<file path="config.mk">
export PLATFORM = asap7
export DESIGN_NAME = pipeline_exc_stage_n
export DESIGN_NICKNAME = d
export VERILOG_FILES = /design/src/rtl/pipeline_exc_pkg.sv /design/src/rtl/pipeline_exc_slot.sv /design/src/rtl/pipeline_exc_stage_n.sv
export SDC_FILE = /design/constraint.sdc
export NUM_CORES = 1
export LEC_CHECK = 0
export ABC_AREA = 1
export BUFFER_PORTS_ARGS = -buffer_cell BUFx2_ASAP7_75t_R
export CAP_MARGIN = 20
export CORE_ASPECT_RATIO = 0.7
export CORE_MARGIN = 0.75
export CORE_UTILIZATION = 40
export CORNER = WC
export CTS_CLUSTER_DIAMETER = 10
export DETAILED_ROUTE_END_ITERATION = 8
export PLACE_DENSITY = 0.65
export REMOVE_ABC_BUFFERS = 1
export SLEW_MARGIN = 20
export SYNTH_ARGS = -nofsm -noshare
export SYNTH_HDL_FRONTEND = slang
export SYNTH_SLANG_ARGS = --single-unit
</file>
<file path="constraint.sdc">
# times in ps, capacitances in fF
create_clock -name clk -period 910 [get_ports clk]
set_clock_uncertainty 5 [all_clocks]
set_input_delay 0 -clock clk [delete_from_list [all_inputs] [get_ports clk]]
set_output_delay 0 -clock clk [all_outputs]
set_load 1 [all_outputs]
</file>
<file path="src/rtl/pipeline_exc_pkg.sv">
// Shared types and constants for the multi-cycle EXC pipeline between EXA and MEM.
// exc_payload_t is the canonical default-width payload; the top re-derives it per XLEN/REGW.
package pipeline_exc_pkg;

  localparam int XLEN_DEF  = 64;
  localparam int REGW_DEF  = 5;
  localparam int MAX_DEPTH = 8;

  localparam logic [2:0] DM_CTRL_NONE = 3'b000;

  typedef struct packed {
    logic [XLEN_DEF-1:0] pc;
    logic                rf_wr_en;
    logic [1:0]          rf_wr_sel;
    logic [XLEN_DEF-1:0] alu_result;
    logic [2:0]          dm_rd_ctrl;
    logic [2:0]          dm_wr_ctrl;
    logic [XLEN_DEF-1:0] reg_data2;
    logic [REGW_DEF-1:0] rd;
  } exc_payload_t;

  function automatic logic [3:0] popcount8(input logic [7:0] v);
    logic [3:0] cnt;
    cnt = '0;
    for (int i = 0; i < 8; i++) begin
      cnt = cnt + {3'b000, v[i]};
    end
    return cnt;
  endfunction

endpackage

</file>
<file path="src/rtl/pipeline_exc_slot.sv">
// One pipeline slot: a valid bit plus an opaque payload word.
// Clear drops only the valid bit; the payload may keep stale bits.
module pipeline_exc_slot #(
  parameter int W = 1
) (
  input  logic         clk,
  input  logic         reset,
  input  logic         hold,
  input  logic         clear,
  input  logic         valid_in,
  input  logic [W-1:0] payload_in,
  output logic         valid_out,
  output logic [W-1:0] payload_out
);

  logic         valid_q, valid_d;
  logic [W-1:0] payload_q, payload_d;

  always_comb begin
    valid_d   = valid_q;
    payload_d = payload_q;
    if (clear) begin
      valid_d = 1'b0;
    end else if (!hold) begin
      valid_d   = valid_in;
      payload_d = payload_in;
    end
  end

  always_ff @(posedge clk or negedge reset) begin
    if (!reset) begin
      valid_q   <= 1'b0;
      payload_q <= '0;
    end else begin
      valid_q   <= valid_d;
      payload_q <= payload_d;
    end
  end

  assign valid_out   = valid_q;
  assign payload_out = payload_q;

endmodule

</file>
<file path="src/rtl/pipeline_exc_stage_n.sv">
// DEPTH-deep EXC pipeline for the mul/div path: shift/stall/flush slots,
// in-flight rd hazard detection and a registered occupancy count.
module pipeline_exc_stage_n
  import pipeline_exc_pkg::*;
#(
  parameter int XLEN  = XLEN_DEF,
  parameter int DEPTH = 3,
  parameter int REGW  = REGW_DEF,
  parameter int OCCW  = $clog2(DEPTH + 1)
) (
  input  logic            clk,
  input  logic            reset,
  input  logic            stall,
  input  logic            flush,
  input  logic            valid_EXA,
  input  logic [XLEN-1:0] pc_EXA,
  input  logic            rf_wr_en_EXA,
  input  logic [1:0]      rf_wr_sel_EXA,
  input  logic [XLEN-1:0] alu_result_EXA,
  input  logic [2:0]      dm_rd_ctrl_EXA,
  input  logic [2:0]      dm_wr_ctrl_EXA,
  input  logic [XLEN-1:0] reg_data2_EXA,
  input  logic [REGW-1:0] rd_EXA,
  input  logic [REGW-1:0] rs1_ID,
  input  logic [REGW-1:0] rs2_ID,
  output logic            valid_EXC,
  output logic [XLEN-1:0] pc_EXC,
  output logic            rf_wr_en_EXC,
  output logic [1:0]      rf_wr_sel_EXC,
  output logic [XLEN-1:0] alu_result_EXC,
  output logic [2:0]      dm_rd_ctrl_EXC,
  output logic [2:0]      dm_wr_ctrl_EXC,
  output logic [XLEN-1:0] reg_data2_EXC,
  output logic [REGW-1:0] rd_EXC,
  output logic            hazard_rs1,
  output logic            hazard_rs2,
  output logic [OCCW-1:0] occupancy,
  output logic            busy
);

  generate
    if (DEPTH < 1 || DEPTH > MAX_DEPTH) begin : g_bad_depth
      $error("pipeline_exc_stage_n: DEPTH must be in 1..8");
    end
  endgenerate

  typedef struct packed {
    logic [XLEN-1:0] pc;
    logic            rf_wr_en;
    logic [1:0]      rf_wr_sel;
    logic [XLEN-1:0] alu_result;
    logic [2:0]      dm_rd_ctrl;
    logic [2:0]      dm_wr_ctrl;
    logic [XLEN-1:0] reg_data2;
    logic [REGW-1:0] rd;
  } slot_t;

  localparam int PW = $bits(slot_t);

  slot_t            exa_payload;
  slot_t            payload_s [DEPTH];
  logic [DEPTH-1:0] valid_vec;

  assign exa_payload = '{pc: pc_EXA, rf_wr_en: rf_wr_en_EXA, rf_wr_sel: rf_wr_sel_EXA,
                         alu_result: alu_result_EXA, dm_rd_ctrl: dm_rd_ctrl_EXA,
                         dm_wr_ctrl: dm_wr_ctrl_EXA, reg_data2: reg_data2_EXA, rd: rd_EXA};

  genvar gi;
  generate
    for (gi = 0; gi < DEPTH; gi++) begin : g_slot
      logic          valid_in;
      logic [PW-1:0] payload_in;
      logic [PW-1:0] payload_out;

      if (gi == 0) begin : g_head
        assign valid_in   = valid_EXA;
        assign payload_in = exa_payload;
      end else begin : g_body
        assign valid_in   = valid_vec[gi-1];
        assign payload_in = payload_s[gi-1];
      end

      pipeline_exc_slot #(.W(PW)) u_slot (
        .clk        (clk),
        .reset      (reset),
        .hold       (stall),
        .clear      (flush),
        .valid_in   (valid_in),
        .payload_in (payload_in),
        .valid_out  (valid_vec[gi]),
        .payload_out(payload_out)
      );

      assign payload_s[gi] = slot_t'(payload_out);
    end
  endgenerate

  // Mirror of the slot update rule, used only to precompute the next count.
  logic [DEPTH:0]   valid_shift;
  logic [DEPTH-1:0] valid_next;
  logic [7:0]       valid_pad;
  logic [OCCW-1:0]  occupancy_q, occupancy_d;

  always_comb begin
    valid_shift = {valid_vec, valid_EXA};
    if (flush) begin
      valid_next = '0;
    end else if (stall) begin
      valid_next = valid_vec;
    end else begin
      valid_next = valid_shift[DEPTH-1:0];
    end
    valid_pad              = '0;
    valid_pad[DEPTH-1:0]   = valid_next;
    occupancy_d            = OCCW'(popcount8(valid_pad));
  end

  always_ff @(posedge clk or negedge reset) begin
    if (!reset) begin
      occupancy_q <= '0;
    end else begin
      occupancy_q <= occupancy_d;
    end
  end

  assign occupancy = occupancy_q;
  assign busy      = (occupancy_q != '0);

  always_comb begin
    hazard_rs1 = 1'b0;
    hazard_rs2 = 1'b0;
    for (int k = 0; k < DEPTH; k++) begin
      if (valid_vec[k] && payload_s[k].rf_wr_en && (payload_s[k].rd == rs1_ID)) begin
        hazard_rs1 = 1'b1;
      end
      if (valid_vec[k] && payload_s[k].rf_wr_en && (payload_s[k].rd == rs2_ID)) begin
        hazard_rs2 = 1'b1;
      end
    end
    hazard_rs1 = hazard_rs1 && (rs1_ID != '0);
    hazard_rs2 = hazard_rs2 && (rs2_ID != '0);
  end

  assign valid_EXC      = valid_vec[DEPTH-1];
  assign pc_EXC         = payload_s[DEPTH-1].pc;
  assign rf_wr_en_EXC   = payload_s[DEPTH-1].rf_wr_en & valid_EXC;
  assign rf_wr_sel_EXC  = payload_s[DEPTH-1].rf_wr_sel;
  assign alu_result_EXC = payload_s[DEPTH-1].alu_result;
  assign dm_rd_ctrl_EXC = valid_EXC ? payload_s[DEPTH-1].dm_rd_ctrl : DM_CTRL_NONE;
  assign dm_wr_ctrl_EXC = valid_EXC ? payload_s[DEPTH-1].dm_wr_ctrl : DM_CTRL_NONE;
  assign reg_data2_EXC  = payload_s[DEPTH-1].reg_data2;
  assign rd_EXC         = payload_s[DEPTH-1].rd;

endmodule

</file>
; Word level (Yosys, flattened, before mapping)
; Index checks and enable logic that the tools add are counted.
[word_totals]
latch_bits = 0
ramBits = 0
inputBits = 221
out_inout_bits = 212
romBits = 0
n_memories = 0
word_cells = 50
ff_bits = 623
[op_classes]
n_shift = 0
div_mod_pow = 0
addsub = 2
muxes = 16
bitwise = 3
n_mul = 0
order_cmp = 0
n_eq_ne = 7
reduce_logical = 15
[op_table]
columns = operator, count
row1 = == test 5 bit, 6
row2 = 2-to-1 mux 1 bit, 12
row3 = 2-to-1 mux 3 bit, 4
row4 = logical AND 1 bit, 11
row5 = nonzero test 5 bit, 2
row6 = adder 1 x 1 -> 2 bit, 1
row7 = adder 2 x 1 -> 2 bit, 1
row8 = "!= test 2 x 1 -> 1 bit, second input constant", 1
row9 = NOT 1 bit, 2
row10 = AND reduction 2 bit, 1
row11 = nonzero test 2 bit, 1
row12 = bitwise AND 1 bit, 1

; Depth between registers and ports, before layout
; Gate-level depths: netlist of the first run.
[depth]
depth_word = 6
depth_mapped = 6
depth_no_buf = 5

; Hierarchy
; From an unflattened synthesis of the first run, not the netlist that was laid out.
[hier_totals]
cells_unflattened = 3475
hier_area_um2 = 528.321
[by_module_without_submodules]
columns = mod, cells_each, seq_area_each_um2, area_per_inst_um2, n_inst
row1 = pipeline_exc_slot, 1130, 78.470, 172.452, 3
row2 = pipeline_exc_stage_n, 85, 0.758, 10.964, 1

; Least setup slack after synthesis of the first run
; OpenSTA, ideal clock, no wires.
[synth_timing]
path_kind = reg-to-reg
start = register g_slot[2].u_slot.valid_q
end = register occupancy_q[0], in the netlist occupancy[0]
setup_time_ps = 43.1
arrival_time_ps = 266.1
path_stages_with_launch = 6
setup_slack_ps = 595.7
required_ps = 861.9
period_less_slack_ps = 314.3
n_path_buf = 1
path_cell_list = DFFASRHQNx1 BUFx2 INVx1 AO22x2 INVx1 FAx1
[synth_between]
elab_chain_len = 3
[synth_rtl]
columns = element, line_no
row1 = from (decl), pipeline_exc_slot.sv:16  ; logic valid_q, valid_d;
row2 = from (signal assigned), pipeline_exc_slot.sv:35  ; valid_q <= valid_d;
row3 = 2-to-1 mux 3 bit, pipeline_exc_stage_n.sv:108  ; end else if (stall) begin
row4 = 2-to-1 mux 3 bit, pipeline_exc_stage_n.sv:106  ; if (flush) begin
row5 = adder 2 x 1 -> 2 bit, pipeline_exc_pkg.sv:26  ; cnt = cnt + {3'b000, v[i]};
row6 = net occupancy_d[0], pipeline_exc_stage_n.sv:102  ; logic [OCCW-1:0] occupancy_q, occupancy_d;
row7 = to (signal assigned), pipeline_exc_stage_n.sv:122  ; occupancy_q <= occupancy_d;
row8 = to (decl), pipeline_exc_stage_n.sv:102
; The timed path passes the listed nets, and every way through them passes these cells.
; A chain may end at the register's enable or synchronous reset.

; Final worst setup path of the first run
[layout_timing]
start = register g_slot[2].u_slot.valid_q
end = output port hazard_rs2
[layout_between]
elab_chain_len = 4
[layout_rtl]
columns = element, line_no
row1 = logical AND 1 bit (2 in series), pipeline_exc_stage_n.sv:136  ; if (valid_vec[k] && payload_s[k].rf_wr_en && (payload_s[k].rd == rs2_ID)) begin
row2 = 2-to-1 mux 1 bit, pipeline_exc_stage_n.sv:136
row3 = logical AND 1 bit, pipeline_exc_stage_n.sv:141  ; hazard_rs2 = hazard_rs2 && (rs2_ID != '0);
row4 = to (decl), pipeline_exc_stage_n.sv:36  ; output logic hazard_rs2,
; Every way passes these cells.

==> results of run 1 <==
area by class of cell:
| class | instances | area (sq um) |
|---|---|---|
| Multi-Input combinational cell | 1310 | 129 |
| Fill cell | 4572 | 453 |
| Clock inverter | 10 | 1.50 |
| Inverter | 209 | 9.14 |
| Sequential cell | 623 | 236 |
| Tap cell | 243 | 7.09 |
| Clock buffer | 54 | 13.9 |
| Timing Repair Buffer | 1528 | 114 |
| Tie cell | 623 | 27.3 |
cells by family after synthesis:
kind of cell | after synthesis
DFF | 623
buffers and inverters | 570
AOI/OAI and AO/OA | 786
other | 1
and+or+nand+nor | 493
xor gates and xnor gates | 30
adders and majority gates | 1
placed cells by master, fill, tap and decap left out, drive strengths merged:
| cell type | count |
|---|---|
| NAND2 | 200 |
| XOR2 | 20 |
| OR3 | 50 |
| OR4 | 2 |
| INV | 217 |
| OAI21 | 50 |
| CKINVDC | 2 |
| BUF | 1582 |
| AO21 | 206 |
| AOI21 | 165 |
| AO22 | 3 |
| NAND3 | 10 |
| OA21 | 362 |
| TIEHI | 623 |
| DFFASRHQN | 623 |
| XNOR2 | 10 |
| NOR2 | 231 |
| FA | 1 |
worst reg2reg max path: stages (launching register included):
cell	delay, ps
DFFASRHQNx1	150
INVx1	46
AO22x2	51
INVx1	21
FAx1	57
power breakdown:
part | internal (mW) | switching (mW) | total (mW)
Clock | 0.255 | 0.223 | 0.478
Combinational | 0.226 | 0.185 | 0.413
Sequential | 0.681 | 0.0644 | 0.747
Total | 1.16 | 0.473 | 1.64
flip-flops by register name, summed over array words and instances (netlist names):
register,count
occupancy,2
g_slot.u_slot.payload_out,618
g_slot.u_slot.valid_out,3
worst paths after layout:
kind	cells after the start	slack, ps	to	startpoint
max	6	406	hazard_rs2	g_slot[2].u_slot.valid_out$_DFFE_PN0P_
min	5	3	g_slot[1].u_slot.payload_out[116]$_DFFE_PN0P_	flush
max reg2reg	4	545	occupancy[0]$_DFF_PN0_	g_slot[2].u_slot.valid_out$_DFFE_PN0P_
min reg2reg	1	69	g_slot[1].u_slot.payload_out[60]$_DFFE_PN0P_	g_slot[0].u_slot.payload_out[60]$_DFFE_PN0P_
max in group asynchronous	9	559	g_slot[1].u_slot.payload_out[51]$_DFFE_PN0P_	reset
min in group asynchronous	7	19	g_slot[2].u_slot.payload_out[44]$_DFFE_PN0P_	reset
per-stage QoR:
step,hold WS (ps),cells,TNS [ps]
after floorplan,-33.2,2765,-1370020
after global placement,16.9,3482,0
after detailed placement,16.4,3482,0
after CTS,-42.3,4256,0
after global routing,5.50,4600,0
final,3.32,4600,0
layer usage:
layer / track usage, % / wire, um
M7: 0 / 0
M6: 0 / 0
M5: 1.85 / 275
M4: 2.75 / 1000
M3: 17.1 / 4300
M2: 21.6 / 3120
==> flow_summary.yaml, run 1 <==
setup_path:
  startpoint_type: "register"
  cp_common_cell: "NOR2x1"
  max_stage_delay_ps: 150
  path_max_fanout: 8
  crit_arrival_ps: 499
  crit_chain: "NOR2x1, INVx1, NOR2x1, NAND3x1, AOI21x1, BUFx2"
  worstSetupEndpointType: "output pin"
  cp_data_required_time_ps: 905
  critPathSlowestCell: "DFFASRHQNx1"
  path_delay_family: "flip-flops"
  cp.buffers_inverters: 2
  crit_type: "reg -> out"
routing:
  dr.pass1.iters: 4
  vias_per_cell: 6.32
  ant_nets: 0
  wire_per_inst_um: 1.89
  wirelength_mm: 8.69
  drt_iter0_markers: 751
  drcViolationCount: 0
  vias: 29100
logic_synthesis:
  synthesis.area_sq_um: 402
  synth_compound_area_share_pct: 20.0
  post-synth-top-area-cell: "DFFASRHQNx1"
  synth_xor_area_share_pct: 1.20
  yosysMostFrequentCell: "DFFASRHQNx1"
  synth_cell_types: 19
  synth.area.top_cells: "DFFASRHQNx1, OA21x2, BUFx2"
  ys_ff_latch: 623
  yosysWarningCount: 1
  async_reset_ff_share_pct: 100
  synth_cells: 2504
  syn_avg_cell_area_sq_um: 0.160
  synth_top_area_share_pct: 58.8
  seq_area_frac_synth_pct: 58.8
  synth_comb_area_leader: "compound AO/OA/AOI/OAI gates"
  synthSimpleGateAreaFrac_pct: 10.9
  synthTopCellsByCount: "DFFASRHQNx1, OA21x2, BUFx2"
  synth_fa_ha_area_share_pct: 0.0508
  synthFlopType: "DFFASRHQNx1"
layout:
  n_antenna_cell: 0
  fin_area_sq_um: 539
  area_growth_pct: 34.1
  nets: 4553
  postLayoutCoreUtil_pct: 54.3
  drive_above_1_share_pct: 45.6
clock_network:
  numCtsBuffers: 36
  clk_path_buf_depth: 3
  cts.clk_slew.worst_paths_ps: 25
  ctsHoldBuffers: 710
  cts.sinks: 623
  cts_setup_buffers: 0
  cts-root-buf: "BUFx8"
  tritoncts: "built"
  htreeDepth: 2
  clkLatencyLatePin_ps: 135
die:
  row_count: 97
  die_y_um: 28.0
  start_util_pct: 40.5
  dieArea_sq_um: 1100
  io_pins: 433
  dieWidth_um: 39.4
  core_region_area_sq_um: 991
place:
  hpwl_mm: 5.14
  pre_cts_ws_ps: 394
  gp_congestion: 0.541
  io_buffers: 432
  placed_area_sq_um: 445
global_route:
  grt_max_degree: 82
  grt-ovfl-total: 0
  grt_pass1_vias: 25200
  track_usage_pct: 8.76
  grt_pass1_wl_mm: 12.9
outcome:
  status: "completed"
sta:
  final-setup-viol-count: 0
  period_share_pct: 55.4
  slew_headroom_pct: 16.7
  fmax_ghz: 1.98
  drv_slew: 0
  worst_pin_slew_ps: 267
  rsz0062_at_grt: "false"
  hold_viol: 0
  period_minus_slack_ps: 504
  setup_slack_ps: 406
power:
  power.total_mw: 1.64
  p_leak_nw: 4910
  power.density_nw_per_um2: 3040
  vdd_drop_max_mv: 1.90
job:
  maxCapViolations: 0
hold_path:
  worstHoldPathType: "in -> reg"
Power figures use the tool's default switching activity.
==> inputs of run 2 (changes only) <==
--- a/config.mk
+++ b/config.mk
@@ -5,7 +5,7 @@
 export SDC_FILE = /design/constraint.sdc
 export NUM_CORES = 1
 export LEC_CHECK = 0
-export ABC_AREA = 1
+export ABC_AREA = 0
 export BUFFER_PORTS_ARGS = -buffer_cell BUFx2_ASAP7_75t_R
 export CAP_MARGIN = 20
 export CORE_ASPECT_RATIO = 0.7
@@ -14,7 +14,7 @@
 export CORNER = WC
 export CTS_CLUSTER_DIAMETER = 10
 export DETAILED_ROUTE_END_ITERATION = 8
-export PLACE_DENSITY = 0.65
+export PLACE_DENSITY = 0.67
 export REMOVE_ABC_BUFFERS = 1
 export SLEW_MARGIN = 20
 export SYNTH_ARGS = -nofsm -noshare
==> constraint.sdc (replaced) <==
# times in ps, capacitances in fF
create_clock -name clk -period 450 [get_ports clk]
set_clock_uncertainty 5 [all_clocks]
set_input_delay 0 -clock clk [delete_from_list [all_inputs] [get_ports clk]]
set_output_delay 0 -clock clk [all_outputs]
set_load 1 [all_outputs]
==> flow_summary.yaml, run 2 <==
outcome:
  status: "finished with violations"
  violations: "negative setup slack"
layout:
  regArea_sq_um: 236
  drive_above_1_share_pct: 47.2
  nets: 4577
  multi_input_area_sq_um: 126
  largest_register_ff_count: 618
  layout_commonest_cell: "BUFx2"
  area_growth_pct: 33.3
  final_cell_mix: "BUFx2, DFFASRHQNx1, TIEHIx1, AND2x2, NOR2x1"
  fin_area_sq_um: 536
  n_antenna_cell: 0
  stdcell_count: 4628
  fillers: 4479
power:
  vdd_drop_max_mv: 4.06
  power.total_mw: 3.29
  power.density_nw_per_um2: 6130
  p_leak_nw: 5010
logic_synthesis:
  synth_cell_types: 28
  post-synth-top-area-cell: "DFFASRHQNx1"
  yosysWarningCount: 1
  synth_top_area_share_pct: 58.7
  seq_area_frac_synth_pct: 58.7
  synth_cells: 2475
  async_reset_ff_share_pct: 100
  yosysMostFrequentCell: "DFFASRHQNx1"
  syn_avg_cell_area_sq_um: 0.163
  synth.area.top_cells: "DFFASRHQNx1, AOI21x1, OA21x2"
  ys_ff_latch: 623
  synthTopCellsByCount: "DFFASRHQNx1, BUFx2, AND2x2, NOR2x1"
  synthFlopType: "DFFASRHQNx1"
  synthesis.area_sq_um: 402
place:
  gp_congestion: 0.540
  placed_cells: 3499
  placed_area_sq_um: 443
  pre_cts_ws_ps: 103
  hpwl_mm: 5.24
  io_buffers: 432
sta:
  slew_headroom_pct: 31.9
  drv_slew: 0
  hold_viol: 0
  setup_slack_ps: -16.6
  period_minus_slack_ps: 467
  worst_pin_slew_ps: 218
  tns_ps: -28.5
  final-setup-viol-count: 2
  fmax_ghz: 2.14
  period_share_pct: 104
  rsz0062_at_grt: "true"
die:
  start_util_pct: 40.2
  core_region_area_sq_um: 1000
  io_pins: 433
  dieWidth_um: 39.4
  row_count: 98
  dieArea_sq_um: 1100
  die_y_um: 28.0
global_route:
  track_usage_pct: 8.61
  grt_pass1_vias: 25000
  grt_max_degree: 67
  grt-ovfl-total: 0
  grt_pass1_wl_mm: 12.7
routing:
  vias_per_cell: 6.17
  wire_per_inst_um: 1.85
  drcViolationCount: 0
  ant_nets: 0
  vias: 28600
  drt_iter0_markers: 815
  dr.pass1.iters: 4
  wirelength_mm: 8.55
setup_path:
  cp_common_cell: "AND4x1"
  startpoint_type: "register"
  reg2reg_from: "g_slot[2].u_slot.valid_out$_DFFE_PN0P_"
  worstSetupEndpointType: "output pin"
  crit_chain: "XOR2x2, AND4x1, AND4x1, OA21x2, BUFx3"
  crit_arrival_ps: 462
  crit_type: "reg -> out"
  path_max_fanout: 3
  ff2ff_setup_slack_ps: 57
  reg2regPathDepth: 8
  critPathSlowestCell: "DFFASRHQNx1"
  cp_data_required_time_ps: 445
  max_stage_delay_ps: 110
  timing.rr.end: "occupancy[0]$_DFF_PN0_"
clock_network:
  htreeDepth: 2
  tritoncts: "built"
  numCtsBuffers: 36
  cts-root-buf: "BUFx8"
  clk_path_buf_depth: 3
  cts.sinks: 623
  clkLatencyLatePin_ps: 138
  cts.clk_slew.worst_paths_ps: 27
hold_path:
  worstHoldPathType: "in -> reg"
  whs_path_depth: 7
  hold_end: "g_slot[0].u_slot.payload_out[23]$_DFFE_PN0P_"
  hold_start: "reg_data2_EXA[18]"
job:
  maxCapViolations: 0
run 2: changes by cell type after synthesis, moves of 6 or more:
cell     change
AND2x2     +214
AOI21x1     +47
BUFx12f     +23
BUFx2       -69
BUFx4f       +6
BUFx6f      +19
NAND3x1     -10
NOR2x1      -16
OA21x2     -160
OAI21x1     -50
OR3x1       -48
run 2: through the flow:
stage,util [%],hold WS (ps)
after floorplan,-,-33.2
after global placement,44.2,26.5
after detailed placement,44.2,28.3
after CTS,51.1,-43.2
after global routing,53.5,6.07
final,53.5,16.3
run 2: cell type report:
cell class | instances | share of cell area (%)
multi-input cells | 1302 | 23.4
clock buffers | 54 | 2.52
well taps | 246 | 1.34
tie cells | 623 | 5.08
clock inverters | 11 | 0.362
flip-flops and latches | 623 | 44.0
inverters | 212 | 1.73
repair buffers | 1557 | 21.5
run 2: cells by family (layout without fill, tap and decap cells):
logic type	Yosys count	in the layout	share of synthesized area, %
AOI/OAI and AO/OA	626	626	15.9
xor gates and xnor gates	28	28	1.12
adders and majority gates	1	1	0.0507
buffers and inverters	549	1834	10.1
DFF	623	623	58.7
other	1	623	0.0109
and+or+nand+nor	647	647	14.1
run 2: power breakdown:
| group | switching, mW | total [mW] | internal [mW] |
|---|---|---|---|
| sequential | 0.132 | 1.52 | 1.39 |
| clock | 0.462 | 0.966 | 0.504 |
| combinational | 0.356 | 0.796 | 0.436 |
| total | 0.950 | 3.29 | 2.33 |
run 2: how the worst max path moves through the flow:
| stage | to | startpoint |
|---|---|---|
| after floorplan | g_slot[1].u_slot.payload_out[141]$_DFFE_PN0P_ | flush |
| after global placement | g_slot[1].u_slot.payload_out[43]$_DFFE_PN0P_ | flush |
| after detailed placement | g_slot[1].u_slot.payload_out[43]$_DFFE_PN0P_ | flush |
| after CTS | hazard_rs2 | g_slot[0].u_slot.payload_out[0]$_DFFE_PN0P_ |
| after global routing | hazard_rs2 | g_slot[0].u_slot.payload_out[1]$_DFFE_PN0P_ |
| final | hazard_rs2 | g_slot[0].u_slot.payload_out[0]$_DFFE_PN0P_ |
run 2: repair_timing:
item	CTS	global route
hold buffers	716	336
endpoints found under the hold margin	590	168
setup buffers	12	0
endpoints found under the setup margin	2	2
pin swaps	10	8
run 2: worst max-delay path: cells and delay by family, from the launching register on:
kind	cells	cell delay, ps
and+or+nand+nor	2	97
xor gates and xnor gates	1	59
DFF	1	110
AOI/OAI and AO/OA	1	33
buffers and inverters	1	25
run 2: layer usage:
layer / GRT usage, % / vias to the layer above / wire length [um]
M7: 0 / - / 0
M6: 0 / 0 / 1
M5: 1.39 / 2 / 229
M4: 2.69 / 300 / 1030
M3: 16.4 / 1785 / 4170
M2: 22.0 / 15800 / 3130
M1: - / 10700 / -
==> inputs of run 3 (changes only) <==
--- a/config.mk
+++ b/config.mk
@@ -19,4 +19,6 @@
 export SLEW_MARGIN = 20
 export SYNTH_ARGS = -nofsm -noshare
 export SYNTH_HDL_FRONTEND = slang
+export SYNTH_HIERARCHICAL = 1
+export SYNTH_MINIMUM_KEEP_SIZE = 0
 export SYNTH_SLANG_ARGS = --single-unit
==> flow_summary.yaml, run 3 <==
outcome:
  status: "finished with violations"
  violations: "negative setup slack"
sta:
  setup_slack_ps: -13.7
  slew_headroom_pct: 37.3
  period_minus_slack_ps: 464
  worst_pin_slew_ps: 201
  fmax_ghz: 2.16
  hold_viol: 0
  drv_slew: 0
  rsz0062_at_grt: "true"
  final-setup-viol-count: 2
  period_share_pct: 103
die:
  io_pins: 433
  start_util_pct: 40.3
  die_y_um: 27.8
  row_count: 97
  dieWidth_um: 39.1
  dieArea_sq_um: 1090
  core_region_area_sq_um: 984
routing:
  dr.pass1.iters: 4
  vias_per_cell: 5.95
  ant_nets: 0
  drcViolationCount: 0
  wirelength_mm: 8.94
  vias: 30200
  wire_per_inst_um: 1.76
  drt_iter0_markers: 842
global_route:
  m3_usage_pct: 19.1
  grt-ovfl-total: 0
  gr-usage-m4_pct: 2.31
  grt_max_degree: 57
  grt_pass1_wl_mm: 13.3
  gr-usage-m2_pct: 22.0
  track_usage_pct: 9.20
  grt_pass1_vias: 26800
  gr-max-usage-layer: "M2"
place:
  pre_cts_ws_ps: 102
  hpwl_mm: 5.44
  io_buffers: 432
  gp_congestion: 0.557
layout:
  final_cell_mix: "BUFx2, DFFASRHQNx1, TIEHIx1, INVx1, NOR2x1"
  largest_register_ff_count: 618
  regArea_sq_um: 236
  area_growth_pct: 38.1
  nets: 5036
  multi_input_area_sq_um: 118
  n_antenna_cell: 0
  layout_commonest_cell: "BUFx2"
  fillers: 4491
  drive_above_1_share_pct: 35.2
  postLayoutCoreUtil_pct: 55.7
setup_path:
  cp_data_required_time_ps: 445
  critPathSlowestCell: "DFFASRHQNx1"
  path_max_fanout: 3
  reg2reg_from: "g_slot[0].u_slot/valid_out$_DFFE_PN0P_"
  crit_type: "reg -> out"
  crit_chain: "INVx2, XNOR2x2, AND4x1, AO32x1, AO22x2, BUFx3"
  crit_path_start: "g_slot[0].u_slot/payload_out[4]$_DFFE_PN0P_"
  max_stage_delay_ps: 101
  ff2ff_setup_slack_ps: 119
  startpoint_type: "register"
  worstSetupEndpointType: "output pin"
  crit_arrival_ps: 459
logic_synthesis:
  synthFlopType: "DFFASRHQNx1"
  synth_top_area_share_pct: 59.5
  synth_cells: 2710
  seq_area_frac_synth_pct: 59.5
  post-synth-top-area-cell: "DFFASRHQNx1"
  syn_avg_cell_area_sq_um: 0.146
  synthesis.area_sq_um: 397
  synth_cell_types: 27
  yosysWarningCount: 35
  yosysMostFrequentCell: "INVx1"
  async_reset_ff_share_pct: 100
  ys_ff_latch: 623
  synthTopCellsByCount: "INVx1, DFFASRHQNx1, NOR2x1"
  synth.area.top_cells: "DFFASRHQNx1, NOR2x1, AO21x1"
clock_network:
  clk_path_buf_depth: 3
  cts.sinks: 623
  tritoncts: "built"
  clkLatencyLatePin_ps: 135
  htreeDepth: 2
  numCtsBuffers: 35
  cts.clk_slew.worst_paths_ps: 22
  cts-root-buf: "BUFx8"
power:
  vdd_drop_max_mv: 5.16
  p_leak_nw: 5050
  power.density_nw_per_um2: 5900
  power.total_mw: 3.23
hold_path:
  worstHoldPathType: "in -> reg"
  hold_start: "rd_EXA[4]"
job:
  maxCapViolations: 0
## run 3: cell count changes after synthesis, sizes merged, moves of 202 or more
cell / before / now
BUF: 337 / 135
INV: 212 / 633
NOR2: 215 / 624
AOI21: 212 / 4
AO21: 208 / 618
AND2: 214 / 10
## run 3: worst paths after layout
kind	endpoint	depth (start not counted)
min	g_slot[0].u_slot/payload_out[4]$_DFFE_PN0P_	6
max reg2reg	occupancy[0]$_DFF_PN0_	6
min in group asynchronous	g_slot[1].u_slot/payload_out[115]$_DFFE_PN0P_	6
max in group asynchronous	g_slot[0].u_slot/payload_out[157]$_DFFE_PN0P_	7
min reg2reg	g_slot[2].u_slot/payload_out[182]$_DFFE_PN0P_	2
max	hazard_rs2	6
## run 3: kinds of logic after synthesis
group,Yosys count,synth area share [%]
AOI/OAI and AO/OA,632,14.1
xor gates and xnor gates,27,1.10
adders and majority gates,1,0.0515
buffers and inverters,768,10.7
DFF,623,59.5
other,4,0.0441
and+or+nand+nor,655,14.6
## run 3: cell type report
class	count	share of cell area, %
timing repair buffer	1583	21.4
tap	243	1.29
sequential	623	43.1
clock inverter	12	0.343
tie	623	4.97
multi-input combinational	1315	21.5
clock buffer	47	2.26
inverter	633	5.08
## run 3: report_power, final
| part | switching (mW) | total [mW] | internal, mW |
|---|---|---|---|
| registers | 0.160 | 1.45 | 1.29 |
| logic | 0.384 | 0.862 | 0.475 |
| clock network | 0.452 | 0.917 | 0.465 |
| total | 0.996 | 3.23 | 2.23 |
## run 3: critical path: cells and delay by family, from the launching register on
kind	cells	cell delay, ps
flops	1	101
compound gates	2	86
xor+xnor	1	57
buf+inv	2	56
simple gates	1	27
## run 3: metal layers
layer / vias to the layer above / routed length (um)
M7: - / 0
M6: 0 / 0
M5: 0 / 298
M4: 382 / 910
M3: 1918 / 4520
M2: 16300 / 3210
M1: 11600 / -
## run 3: timing repair
action / CTS / global route
endpoints found under the hold margin: 623 / 122
pin swaps: 7 / 1
setup buffers: 13 / 7
endpoints found under the setup margin: 2 / 2
hold buffers: 806 / 242
## run 3: metrics by stage
step | setup TNS [ps] | cell area (sq um) | instances | hold slack [ps]
after floorplan | -514034 | 409 | 3194 | -33.2
final | -25.5 | 548 | 5079 | 7.70
after global placement | 0 | 456 | 3952 | 30.1
after global routing | -66.5 | 548 | 5079 | 2.87
after detailed placement | 0 | 456 | 3952 | 31.3
after CTS | -45.9 | 530 | 4830 | -40.5
